[src/rtl/ps2_packet_sequencer.sv]
// ps2_packet_sequencer: assembles validated PS/2 mouse bytes into packets.
// Define PS2_WHEEL_EN for 4-byte IntelliMouse packets (default: 3-byte).
module ps2_packet_sequencer #(
  parameter int TIMEOUT_CYCLES = 200000,
  parameter int ERR_W          = 8
) (
  input  logic             i_clk,
  input  logic             i_reset,
  input  logic             i_stream_en,
  input  logic             i_byte_valid,
  input  logic [7:0]       i_byte,
  output logic [7:0]       o_signal1,
  output logic [7:0]       o_signal2,
  output logic [7:0]       o_signal3,
  output logic [7:0]       o_signal4,
  output logic             o_packet_valid,
  output logic             o_resync,
  output logic             o_busy,
  output logic [ERR_W-1:0] o_err_count
);

  localparam logic [1:0] WAIT_B1 = 2'd0;
  localparam logic [1:0] WAIT_B2 = 2'd1;
  localparam logic [1:0] WAIT_B3 = 2'd2;
`ifdef PS2_WHEEL_EN
  localparam logic [1:0] WAIT_B4 = 2'd3;
  localparam logic [1:0] LAST_ST = WAIT_B4;
`else
  localparam logic [1:0] LAST_ST = WAIT_B3;
`endif

  localparam int CNT_W = (TIMEOUT_CYCLES > 2) ?
                         $clog2(TIMEOUT_CYCLES) : 1;
  localparam logic [CNT_W-1:0] TO_LAST = CNT_W'(TIMEOUT_CYCLES - 1);
  localparam logic [ERR_W-1:0] ERR_MAX = '1;

  logic [1:0]       state;
  logic [1:0]       state_nxt;
  logic [CNT_W-1:0] to_cnt;
  logic [7:0]       stg1;
  logic [7:0]       stg2;
`ifdef PS2_WHEEL_EN
  logic [7:0]       stg3;
`endif
  logic             take;
  logic             bad_sync;
  logic             expire;
  logic             commit;
  logic             discard;
  logic             drop;

  assign take     = i_stream_en & i_byte_valid;
  assign bad_sync = take & (state == WAIT_B1) & ~i_byte[3];
  assign expire   = i_stream_en & ~i_byte_valid &
                    (state != WAIT_B1) & (to_cnt == TO_LAST);
  assign commit   = take & (state == LAST_ST);
  assign discard  = bad_sync | expire;
  // Partial packets vanish on timeout or when streaming is switched off.
  assign drop     = expire | ~i_stream_en;
  assign o_busy   = (state != WAIT_B1);

  always_comb begin
    state_nxt = state;
    unique case (1'b1)
      !i_stream_en: state_nxt = WAIT_B1;
      expire:       state_nxt = WAIT_B1;
      take: begin
        case (state)
          WAIT_B1: state_nxt = i_byte[3] ? WAIT_B2 : WAIT_B1;
          WAIT_B2: state_nxt = WAIT_B3;
`ifdef PS2_WHEEL_EN
          WAIT_B3: state_nxt = WAIT_B4;
`else
          WAIT_B3: state_nxt = WAIT_B1;
`endif
          default: state_nxt = WAIT_B1;
        endcase
      end
      default: state_nxt = state;
    endcase
  end

  always_ff @(posedge i_clk or posedge i_reset) begin
    if (i_reset) begin
      state  <= WAIT_B1;
      to_cnt <= '0;
    end else begin
      state <= state_nxt;
      if (take || state_nxt == WAIT_B1)
        to_cnt <= '0;
      else
        to_cnt <= to_cnt + CNT_W'(1);
    end
  end

  always_ff @(posedge i_clk or posedge i_reset) begin
    if (i_reset) begin
      stg1 <= 8'h00;
      stg2 <= 8'h00;
`ifdef PS2_WHEEL_EN
      stg3 <= 8'h00;
`endif
    end else if (drop) begin
      stg1 <= 8'h00;
      stg2 <= 8'h00;
`ifdef PS2_WHEEL_EN
      stg3 <= 8'h00;
`endif
    end else if (take) begin
      if (state == WAIT_B1 && i_byte[3])
        stg1 <= i_byte;
      if (state == WAIT_B2)
        stg2 <= i_byte;
`ifdef PS2_WHEEL_EN
      if (state == WAIT_B3)
        stg3 <= i_byte;
`endif
    end
  end

  // Last byte bypasses staging so the packet lands on the same edge.
  always_ff @(posedge i_clk or posedge i_reset) begin
    if (i_reset) begin
      o_signal1 <= 8'h00;
      o_signal2 <= 8'h00;
      o_signal3 <= 8'h00;
`ifdef PS2_WHEEL_EN
      o_signal4 <= 8'h00;
`endif
    end else if (commit) begin
      o_signal1 <= stg1;
      o_signal2 <= stg2;
`ifdef PS2_WHEEL_EN
      o_signal3 <= stg3;
      o_signal4 <= i_byte;
`else
      o_signal3 <= i_byte;
`endif
    end
  end

`ifndef PS2_WHEEL_EN
  assign o_signal4 = 8'h00;
`endif

  always_ff @(posedge i_clk or posedge i_reset) begin
    if (i_reset) begin
      o_packet_valid <= 1'b0;
      o_resync       <= 1'b0;
      o_err_count    <= '0;
    end else begin
      o_packet_valid <= commit;
      o_resync       <= discard;
      if (discard && o_err_count != ERR_MAX)
        o_err_count <= o_err_count + ERR_W'(1);
    end
  end

endmodule
[config.mk]
export PLATFORM = ihp-sg13g2
export DESIGN_NAME = ps2_packet_sequencer
export DESIGN_NICKNAME = d
export VERILOG_FILES = /design/src/rtl/ps2_packet_sequencer.sv
export SDC_FILE = /design/constraint.sdc
export NUM_CORES = 1
export LEC_CHECK = 0
export BUFFER_PORTS_ARGS = -buffer_cell sg13g2_buf_2
export CAP_MARGIN = 20
export CORE_MARGIN = 25
export CORE_UTILIZATION = 60
export DETAILED_ROUTE_END_ITERATION = 8
export PLACE_DENSITY = 0.95
export SKIP_CTS_REPAIR_TIMING = 1
export SLEW_MARGIN = 20
export SYNTH_ARGS = -nofsm -noshare
export SYNTH_HDL_FRONTEND = slang
export SYNTH_SLANG_ARGS = --single-unit
[constraint.sdc]
create_clock -name i_clk -period 4.5 [get_ports i_clk]
set_clock_uncertainty 0.2 [all_clocks]
set_input_delay 0.225 -clock i_clk [delete_from_list [all_inputs] [get_ports i_clk]]
set_output_delay 0.225 -clock i_clk [all_outputs]
set_load 0.1 [all_outputs]
# Yosys cells after proc, flatten, opt, wreduce, memory -nomap -nowiden
# Index checks and enable logic that the tools add are counted.
# totals
ff_bits	70
input_bits	12
output_inout_bits	43
wordCells	51
# op_classes
bitwise_logic	12
mux	10
n_reduce_logical	13
n_addsub	2
eq_ne	4
# ops
cell	n
two-way mux 8 bit	6
adder 18 x 1 -> 18 bit, second input constant	1
equality test 18 bit, second input constant	1
two-way mux 18 bit	1
adder 8 x 1 -> 8 bit, second input constant	1
!= test 8 bit, second input constant	1
case mux 2 bit (2 select lines)	2
nonzero test 2 bit	4
AND 1 bit	7
zero test 2 bit	2
AND reduction 2 bit	2
NOT 1 bit	3
equality test 2 x 1 -> 1 bit, second input constant	1
equality test 2 bit, second input constant	1
logical AND 1 bit	2
bitwise OR 1 bit	2
OR reduction 2 bit	1
zero test 1 bit	1
logical OR 1 bit	1
two-way mux 1 bit	1

# Depth between registers and ports, before layout
# Gate-level depths: netlist of the first run.
# logic_depth
depth_word	9
depth_mapped	8
ltp_nobuf	5

# Worst setup path after synthesis of the first run
# OpenSTA, ideal clock, no wires.
# synth_path
kind	register -> register
startpoint	register o_err_count[1]
endpoint	register o_err_count[0]
setup_slack_ns	2.969
required_ns	4.172
stages_incl_launch_ff	7
synth_period_minus_slack_ns	1.531
setup_time_ns	0.128
n_path_buf	1
arrival_time_ns	1.203
cell_sequence	dfrbpq_1 > and4_1 > nand4_1 > buf_1 > nand2b_1 > and2_1 > a22oi_1
# synth_via
elab_chain_len	2
# synth_lines
item	line_no	source
from (decl)	19	output logic [ERR_W-1:0] o_err_count
from (signal assigned)	155	o_err_count <= o_err_count + ERR_W'(1);
!= test 8 bit	154	if (discard && o_err_count != ERR_MAX)
logical AND 1 bit	154	
# Every way passes these cells.
# A chain may end at the register's enable or synchronous reset.

# Worst setup path after layout of the first run
# layout_path
startpoint	register to_cnt[0]
endpoint	register stg1[1]
# layout_via
elab_chain_len	5
word_cells_on_any_way	7
cone_classes	eq/ne: 1; mux: 1; bitwise: 2; reduce/logical: 3
# layout_lines
item	line_no	source
from (decl)	39	logic [CNT_W-1:0] to_cnt;
from (signal assigned)	92	to_cnt <= to_cnt + CNT_W'(1);
equality test 18 bit (*)	55	(state != WAIT_B1) & (to_cnt == TO_LAST);
AND 1 bit (*)	55	
bitwise OR 1 bit (*)	59	assign drop = expire | ~i_stream_en;
nonzero test 2 bit (no line)	n/a	
AND reduction 2 bit (no line)	n/a	
to (signal assigned)	111	stg1 <= i_byte;
to (decl)	40	logic [7:0] stg1;
# Mark *: on every way between the ends. The rest lies on a longest branch, timed or not.

==> flow_summary.ini, run 1 <==
[placed_design]
dp_hpwl_mm = 7.31
port_buffers = 46
gp_congestion = 0.506

[clock_tree]
cts.path.max_buffers = 2
clk-insertion-delay-late_ns = 0.33
clkSinkCount = 70
path_clk_slew_ns = 0.03
cts_root_buf = buf_4
numCtsBuffers = 17
htree_levels = 4
cts_tree = done

[grt]
grt_max_degree = 17
grt_pass1_wl_mm = 15.6
grt_antenna_before_repair = 0
globalRouteTotalUtil = 0.0660
grt_overflow_total = 0
first_global_vias = 2295

[finish]
drive_above_1_share = 0.181
final_net_count = 379
diodes = 0
final_util = 0.737
fill_cells = 348
area_delta_synth_final_pct = 19.2

[drt]
drt.antenna.violating_nets = 0
via_per_inst = 6.22
firstDrtPassIters = 4
routed_wl_mm = 10.7
drt_iter0_drc = 197
post_drt_wl_per_cell_microns = 28.5
num_vias = 2332
drc = 0

[logic_synthesis]
syn-mean-instance-area_sq_um = 20.0
muxShareOfSynthArea = 0.0997
syn_area_sq_um = 5640
netlist_instances = 282
synth_compound_area_frac = 0.0437
yosys_register_bits = 70
synth.top_cell.area_share = 0.608
ys_types = 30
synth_top_area_cell = dfrbpq_1
seq_area_frac_synth = 0.608
yosys_warnings = 1
synth-simple-area-share = 0.166
synthXorXnorAreaFrac = 0.0412
synth.top_cells.by_area = dfrbpq_1 (61%), mux2_1 (10%), nand2_1 (6.6%)
synth_comb_area_leader = simple AND/OR/NAND/NOR gates

[critical_path]
path_class = reg -> reg
path_max_fanout = 8
required_ns = 4.52
arrival_ns = 2.01
endpoint_kind = flop
cp-start-kind = flop

[min_path]
hold_path_class = in -> async

[sta]
max_freq_mhz = 501
drv_slew = 0
setup_viol = 0
rsz0062_at_grt = no
tns_ns = 0
relSlewSlack = 0.785
fanout_violations = 1
min_period_ns = 2.00
fin_crit_sh = 0.444
hold_viol_final = 0
tightestPinTransition_ns = 0.540

[power]
peakVddDrop_mv = 2.84
p_per_area_nw_per_um2 = 240
cellLeakagePower_nw = 201

[run_status]
outcome = finished, violations left
violations = max-fanout violations

[flow_run]
cap_viol_max_count = 0

[floorplanning]
tap_cells = 0
die_x_microns = 147
core.rowCount = 25
die-area_sq_um = 21600
placeableCoreArea_sq_um = 9120
ioPinCount = 55
die_height_microns = 147
start_util = 0.619
==> registers in the layout (all words and copies together) (netlist names) <==
name	flops
o_signal1	8
state	2
stg1	8
o_signal2	8
to_cnt	18
o_resync	1
o_signal3	8
stg2	8
o_err_count	8
o_packet_valid	1
==> power breakdown <==
part,internal (mW),total (mW),switching [mW]
combinational,0.0542,0.245,0.191
clock,0.274,0.449,0.174
sequential,0.898,0.922,0.0238
total,1.23,1.62,0.389
==> synthesized netlist by cell type, drive strengths merged <==
cell type  number
nand3           6
inv            11
dfrbpq         70
mux2           31
xnor2           6
xor2           10
nand2          52
a21oi          22
or2             1
and3            1
and2            4
nor4            4
and4            2
nand2b          6
a22oi           1
nor3            4
o21ai           2
a21o            1
tielo           1
nor2           20
nand4           7
or4             2
buf            18
==> critical path, stage by stage (launching register included) <==
cell	delay [ns]
dfrbpq_1	0.23
nand4_1	0.43
nor4_2	0.25
nand3_1	0.19
nand2_2	0.15
a21oi_1	0.06
dlygate4sd3_1	0.38
==> cell type report <==
type	instances	area, sq um	area share
Sequential cell	70	3430	0.510
Multi-Input combinational cell	182	1980	0.294
Timing Repair Buffer	77	751	0.112
Clock buffer	17	392	0.0583
Inverter	11	59.9	0.00891
Tie cell	8	58.1	0.00864
Clock inverter	10	54.4	0.00810
==> stage by stage <==
step	power [mW]	worst slack, ns	hold WS, ns	instance area [sq um]	cells
finish	1.62	2.50	0.0461	6720	375
global route	1.66	2.41	0.0381	6720	375
CTS	1.61	2.58	-0.132	6530	363
detailed placement	1.17	2.60	0.0898	6080	336
global placement	1.16	2.76	0.0847	6080	336
floorplan	1.12	2.65	0.0679	5690	289
==> layer usage <==
metal | GRT usage | wire length [microns]
Metal2 | 0.173 | 5610
Metal5 | 0 | 1
Metal3 | 0.0938 | 4150
Metal4 | 0.00767 | 942
==> placed cells by master (no fill, tap or decap) <==
cell | synthesis | layout
a21o_1 | 1 | 1
a21oi_1 | 21 | 21
a21oi_2 | 1 | 1
a22oi_1 | 1 | 1
and2_1 | 4 | 4
and3_1 | 1 | 1
and4_1 | 2 | 2
buf_1 | 12 | 19
buf_2 | 3 | 46
buf_4 | 2 | 1
buf_8 | 1 | 16
dfrbpq_1 | 70 | 70
dlygate4sd3_1 | 0 | 12
inv_1 | 11 | 21
mux2_1 | 31 | 31
nand2_1 | 51 | 51
nand2_2 | 1 | 1
nand2b_1 | 6 | 6
nand3_1 | 6 | 6
nand4_1 | 7 | 7
nor2_1 | 20 | 20
nor3_1 | 3 | 3
nor3_2 | 1 | 1
nor4_1 | 2 | 2
nor4_2 | 2 | 2
o21ai_1 | 2 | 2
or2_1 | 1 | 1
or4_1 | 2 | 2
tielo | 1 | 8
xnor2_1 | 6 | 6
xor2_1 | 10 | 10
==> final timing paths <==
check | slack [ns] | startpoint | to | cells past startpoint
worst max-delay path | 2.50 | to_cnt[0] | stg1[1] | 6
worst min-delay path | 0.05 | i_reset | stg1[6] | 2
worst max register to register | 2.50 | to_cnt[0] | stg1[1] | 6
worst min register to register | 0.10 | stg1[3] | stg1[3] | 2
max in group asynchronous | 3.23 | i_reset | stg2[0] | 5
min in group i_clk | 0.10 | stg1[3] | stg1[3] | 2
==> cells by family (layout without fill, tap and decap cells) <==
group,count (synthesis),count (layout)
other,1,8
AND/OR/NAND/NOR,109,109
AO/OA/AOI/OAI,26,26
multiplexers,31,31
buffers and inverters,29,115
XOR/XNOR,16,16
flip-flops,70,70
No activity file was read; power rests on OpenSTA's default activity.
==> run 2: changes to the inputs <==
--- a/config.mk
+++ b/config.mk
@@ -8,9 +8,9 @@
 export BUFFER_PORTS_ARGS = -buffer_cell sg13g2_buf_2
 export CAP_MARGIN = 20
 export CORE_MARGIN = 25
-export CORE_UTILIZATION = 60
+export CORE_UTILIZATION = 50
 export DETAILED_ROUTE_END_ITERATION = 8
-export PLACE_DENSITY = 0.95
+export PLACE_DENSITY = 0.89
 export SKIP_CTS_REPAIR_TIMING = 1
 export SLEW_MARGIN = 20
 export SYNTH_ARGS = -nofsm -noshare
==> constraint.sdc (replaced) <==
create_clock -name i_clk -period 1.7 [get_ports i_clk]
set_clock_uncertainty 0.2 [all_clocks]
set_input_delay 0.085 -clock i_clk [delete_from_list [all_inputs] [get_ports i_clk]]
set_output_delay 0.085 -clock i_clk [all_outputs]
set_load 0.1 [all_outputs]
==> run 2 against run 1 <==
  * The run still ends with max-fanout violations unresolved
  * Utilization decreased by 11 points
  * Global-route usage is 0.60 points lower
  * First-iteration DRC count shrank 38%
  * Non-clock buffer count up 7
  * Combinational power rose to 2.6 times the previous value
  * Power rose to 2.6 times the previous value
  * Register-to-register slack got worse by 2.4 ns
  * Die area up 13%
  * Critical path type unchanged
  * Critical endpoint is now o_err_count[6]
  * Largest cell class unchanged
  * Largest power group unchanged
==> flow_summary.ini, run 2 (synthesized netlist as in run 1, its figures left out) <==
[run_status]
outcome = finished, violations left
violations = max-fanout violations

[sta]
setup_viol = 0
fin_crit_sh = 0.953
max_freq_mhz = 617
tns_ns = 0
drv_slew = 0
rsz0062_at_grt = no
fanout_violations = 1
min_period_ns = 1.62
tightestPinTransition_ns = 0.367
hold_viol_final = 0
relSlewSlack = 0.854

[power]
total_power_mw = 4.26
peakVddDrop_mv = 5.52
cellLeakagePower_nw = 298
p_per_area_nw_per_um2 = 628

[drt]
post_drt_wl_per_cell_microns = 27.3
drt_iter0_drc = 123
drc = 0
firstDrtPassIters = 4
routed_wl_mm = 10.4
num_vias = 2327
drt.antenna.violating_nets = 0
via_per_inst = 6.09

[finish]
final_common_cell = dfrbpq_1
final_cell_count_no_fill = 382
largest_register_ffs = 18
drive_above_1_share = 0.196
area_delta_synth_final_pct = 20.3
diodes = 0
final_cell_mix = dfrbpq_1 (70), nand2_1 (51), buf_2 (51)
final_net_count = 386
top_register = to_cnt

[floorplanning]
ioPinCount = 55
tap_cells = 0
die-area_sq_um = 24400
die_height_microns = 156
start_util = 0.523
placeableCoreArea_sq_um = 10800
core.rowCount = 27
die_x_microns = 156

[clock_tree]
path_clk_slew_ns = 0.03
htree_levels = 4
cts.path.max_buffers = 2
clk-insertion-delay-late_ns = 0.33
cts_tree = done
numCtsBuffers = 17
cts_root_buf = buf_4
clkSinkCount = 70

[flow_run]
cap_viol_max_count = 0

[critical_path]
critical_path.startpoint = to_cnt[2]
path_max_fanout = 8
path_class = reg -> reg
r2r_slack_ns = 0.08
required_ns = 1.71
r2r-start = to_cnt[2]
endpoint_kind = flop
arrival_ns = 1.63
cp-start-kind = flop

[grt]
globalRouteTotalUtil = 0.0599
grt_antenna_before_repair = 0
grt_max_degree = 17
grt_overflow_total = 0
grt_pass1_wl_mm = 15.9
first_global_vias = 2313

[min_path]
hp-start = stg2[7]
hold_path_class = reg -> reg

[placed_design]
gp_congestion = 0.507
dp_hpwl_mm = 7.82
port_buffers = 46
place_inst = 343
==> run 2: changes by cell type in the layout (fill, tap and decap cells not counted) <==
cell | before | now
buf_1 | 19 | 22
buf_2 | 46 | 51
dlygate4sd3_1 | 12 | 11
inv_1 | 21 | 20
inv_2 | 0 | 1
nor4_1 | 2 | 1
nor4_2 | 2 | 3
==> run 2: layout make-up <==
type,instances,area (sq um)
fillers,489,3990
inverters,11,61.7
clock buffers,17,392
multi-input cells,182,1990
clock inverters,10,54.4
tie cells,8,58.1
flip-flops and latches,70,3430
repair buffers,84,802
==> run 2: critical path, stage by stage (launching register included) <==
cell and delay, ns:
dfrbpq_1 0.22, nand4_1 0.24, nor4_2 0.21, nand3_1 0.14, buf_1 0.17, a21oi_1 0.14
mux2_1 0.18
==> run 2: final timing paths <==
check,cells past startpoint,to
setup / recovery,6,o_err_count[6]
setup reg to reg,6,o_err_count[6]
hold reg to reg,2,stg2[7]
max in group asynchronous,5,o_signal1[4]
hold / removal,2,stg2[7]
min in group asynchronous,3,to_cnt[3]
==> run 2: where the power goes <==
part           total [mW]  internal (mW)  switching, mW
combinational       0.648          0.145          0.503
clock                1.17          0.725          0.448
sequential           2.44           2.38         0.0609
==> run 2: per-stage QoR <==
stage / instance area [sq um] / worst slack, ns / hold WS [ns] / utilization
after floorplan: 5690 / 0.169 / -0.0138 / -
after global placement: 6140 / 0.193 / 0.0761 / 0.570
after detailed placement: 6140 / 0.0253 / 0.0803 / 0.570
after CTS: 6590 / -0.0412 / -0.267 / 0.611
after global routing: 6790 / 0.0174 / 0.109 / 0.630
final: 6790 / 0.0801 / 0.0969 / 0.630
==> run 2: metal layers <==
metal,GRT usage,share of wire,vias up,wire [microns]
Metal2,0.154,0.55,1088,5710
Metal4,0,0.034,0,350
Metal1,-,-,1179,-
Metal5,0,0,-,0
Metal3,0.0929,0.42,60,4360
==> run 3: changes to the inputs <==
--- a/config.mk
+++ b/config.mk
@@ -8,9 +8,11 @@
 export BUFFER_PORTS_ARGS = -buffer_cell sg13g2_buf_2
 export CAP_MARGIN = 20
 export CORE_MARGIN = 25
-export CORE_UTILIZATION = 50
+export CORE_UTILIZATION = 51
+export CTS_BUF_LIST = sg13g2_buf_8
 export DETAILED_ROUTE_END_ITERATION = 8
-export PLACE_DENSITY = 0.89
+export PLACE_DENSITY = 0.9
+export RECOVER_POWER = 100
 export SKIP_CTS_REPAIR_TIMING = 1
 export SLEW_MARGIN = 20
 export SYNTH_ARGS = -nofsm -noshare
==> run 3 against run 2 <==
  * The run still ends with max-fanout violations unresolved
  * Die area shrank 1.3%
  * Combinational power is 2% lower
  * Sequential cell count stayed put
  * Register-to-register slack improved by 0.06 ns
  * First-iteration DRC count is 65% higher
  * Non-clock buffer count is 2 lower
  * Utilization is 0.31 points lower
  * Fmax hardly changed
  * Count of clock-buffer cells in the layout stayed put
  * Global-route usage rose by 0.18 points
  * Final cell count down 0.52%
==> flow_summary.ini, run 3 (synthesized netlist as in run 1, its figures left out) <==
[run_status]
outcome = finished, violations left
violations = max-fanout violations

[power]
total_power_mw = 4.28
clkPwrFrac = 0.281
cellLeakagePower_nw = 288
p_int_mw = 3.25
p_sw_frac = 0.242
peakVddDrop_mv = 7.25
p_per_area_nw_per_um2 = 640
switchingPower_mw = 1.04
power_frac_seq = 0.571
combPwrFrac = 0.148

[clock_tree]
htree_levels = 4
clkSinkCount = 70
path_clk_slew_ns = 0.03
clk-insertion-delay-late_ns = 0.23
cts_root_buf = buf_8
cts_tree = done
numCtsBuffers = 17
cts.path.max_buffers = 2

[sta]
relSlewSlack = 0.822
setup_viol = 0
max_freq_mhz = 617
fin_crit_sh = 0.953
hold_viol_final = 0
min_period_ns = 1.62
fanout_violations = 1
tns_ns = 0
rsz0062_at_grt = no
tightestPinTransition_ns = 0.447
drv_slew = 0

[critical_path]
cpPeakStageDelay_ns = 0.35
path_cells = dlygate4sd3_1 -> buf_2 -> nand2_1 -> nor3_2 -> buf_1 -> mux2_1
endpoint_kind = flop
r2r_end = to_cnt[17]
path_class = in -> reg
cp-start-kind = input pin
reg2reg_depth = 6
path_max_fanout = 8
cp_slowest_cell = dlygate4sd3_1
required_ns = 1.60
r2r_slack_ns = 0.14
r2r-start = to_cnt[0]
arrival_ns = 1.52

[flow_run]
cap_viol_max_count = 0

[drt]
drt.antenna.violating_nets = 0
post_drt_wl_per_cell_microns = 30.2
routed_wl_mm = 11.5
num_vias = 2391
via_per_inst = 6.29
firstDrtPassIters = 4
drt_iter0_drc = 203
drc = 0

[floorplanning]
tap_cells = 0
ioPinCount = 55
die-area_sq_um = 24100
die_x_microns = 155
start_util = 0.528
placeableCoreArea_sq_um = 10700
core.rowCount = 27
die_height_microns = 155

[grt]
grtUsagemetal4 = 0.00228
grt_use_metal3 = 0.0871
grt_max_degree = 17
grt_overflow_total = 0
busiest_layer = Metal2
first_global_vias = 2298
use_metal2 = 0.167
globalRouteTotalUtil = 0.0617
grt_antenna_before_repair = 0
grt_pass1_wl_mm = 16.2

[finish]
ff_latch_area_sq_um = 3430
final_common_cell = dfrbpq_1
diodes = 0
finalInstanceArea_sq_um = 6690
area_delta_synth_final_pct = 18.6
multiInputGateArea_sq_um = 1970
drive_above_1_share = 0.0868
final_net_count = 384
fill_cells = 528
top_register = to_cnt
final_cell_count_no_fill = 380
largest_register_ffs = 18
final_cell_mix = dfrbpq_1 (70), buf_1 (59), nand2_1 (51)

[min_path]
hold_path_class = reg -> reg
whs_endpoint = stg1[7]
hp-start = stg1[7]
hold_depth = 2

[placed_design]
place_inst = 342
dp_hpwl_mm = 7.79
port_buffers = 46
gp_congestion = 0.498
place_area_sq_um = 6130
==> run 3: per-stage QoR <==
step	setup slack, ns	utilization	hold slack [ns]
detailed placement	0.151	0.574	0.0839
floorplan	0.169	-	-0.0138
global placement	0.185	0.574	0.0741
global route	0.0168	0.627	0.120
finish	0.0794	0.627	0.110
CTS	0.125	0.616	-0.153
==> run 3: worst max-delay path, delay by kind of cell <==
kind                   cells  cell delay [ns]
buffers and inverters      3             0.76
muxes                      1             0.22
and+or+nand+nor            2             0.46
==> run 3: worst max-delay path by stage <==
stage	start	endpoint	slack, ns	cells after the start
after global placement	to_cnt[12]	o_err_count[1]	0.19	6
after global routing	i_byte_valid	o_signal1[3]	0.02	6
after detailed placement	to_cnt[12]	o_err_count[2]	0.15	6
after floorplan	o_err_count[1]	o_err_count[0]	0.17	6
after CTS	to_cnt[0]	to_cnt[17]	0.12	6
final	i_byte_valid	o_signal1[3]	0.08	6
==> run 3: cell type report <==
type	instances	area share
Clock buffer	17	0.0599
Clock inverter	10	0.00813
Inverter	11	0.00895
Multi-Input combinational cell	182	0.295
Sequential cell	70	0.512
Tie cell	8	0.00868
Timing Repair Buffer	82	0.107
==> run 3: power groups by stage <==
stage	clock network, mW	logic, mW	registers, mW
CTS	1.20	0.641	2.45
detailed placement	0	0.638	2.46
global placement	0	0.622	2.46
finish	1.20	0.634	2.45
global route	1.28	0.662	2.46
floorplan	0	0.164	2.79
==> run 3: layer usage <==
metal	share of wire	up-vias	wire, microns
Metal5	0.000087	-	1
Metal4	0.064	2	739
Metal3	0.40	81	4570
Metal2	0.54	1136	6150
Metal1	-	1172	-
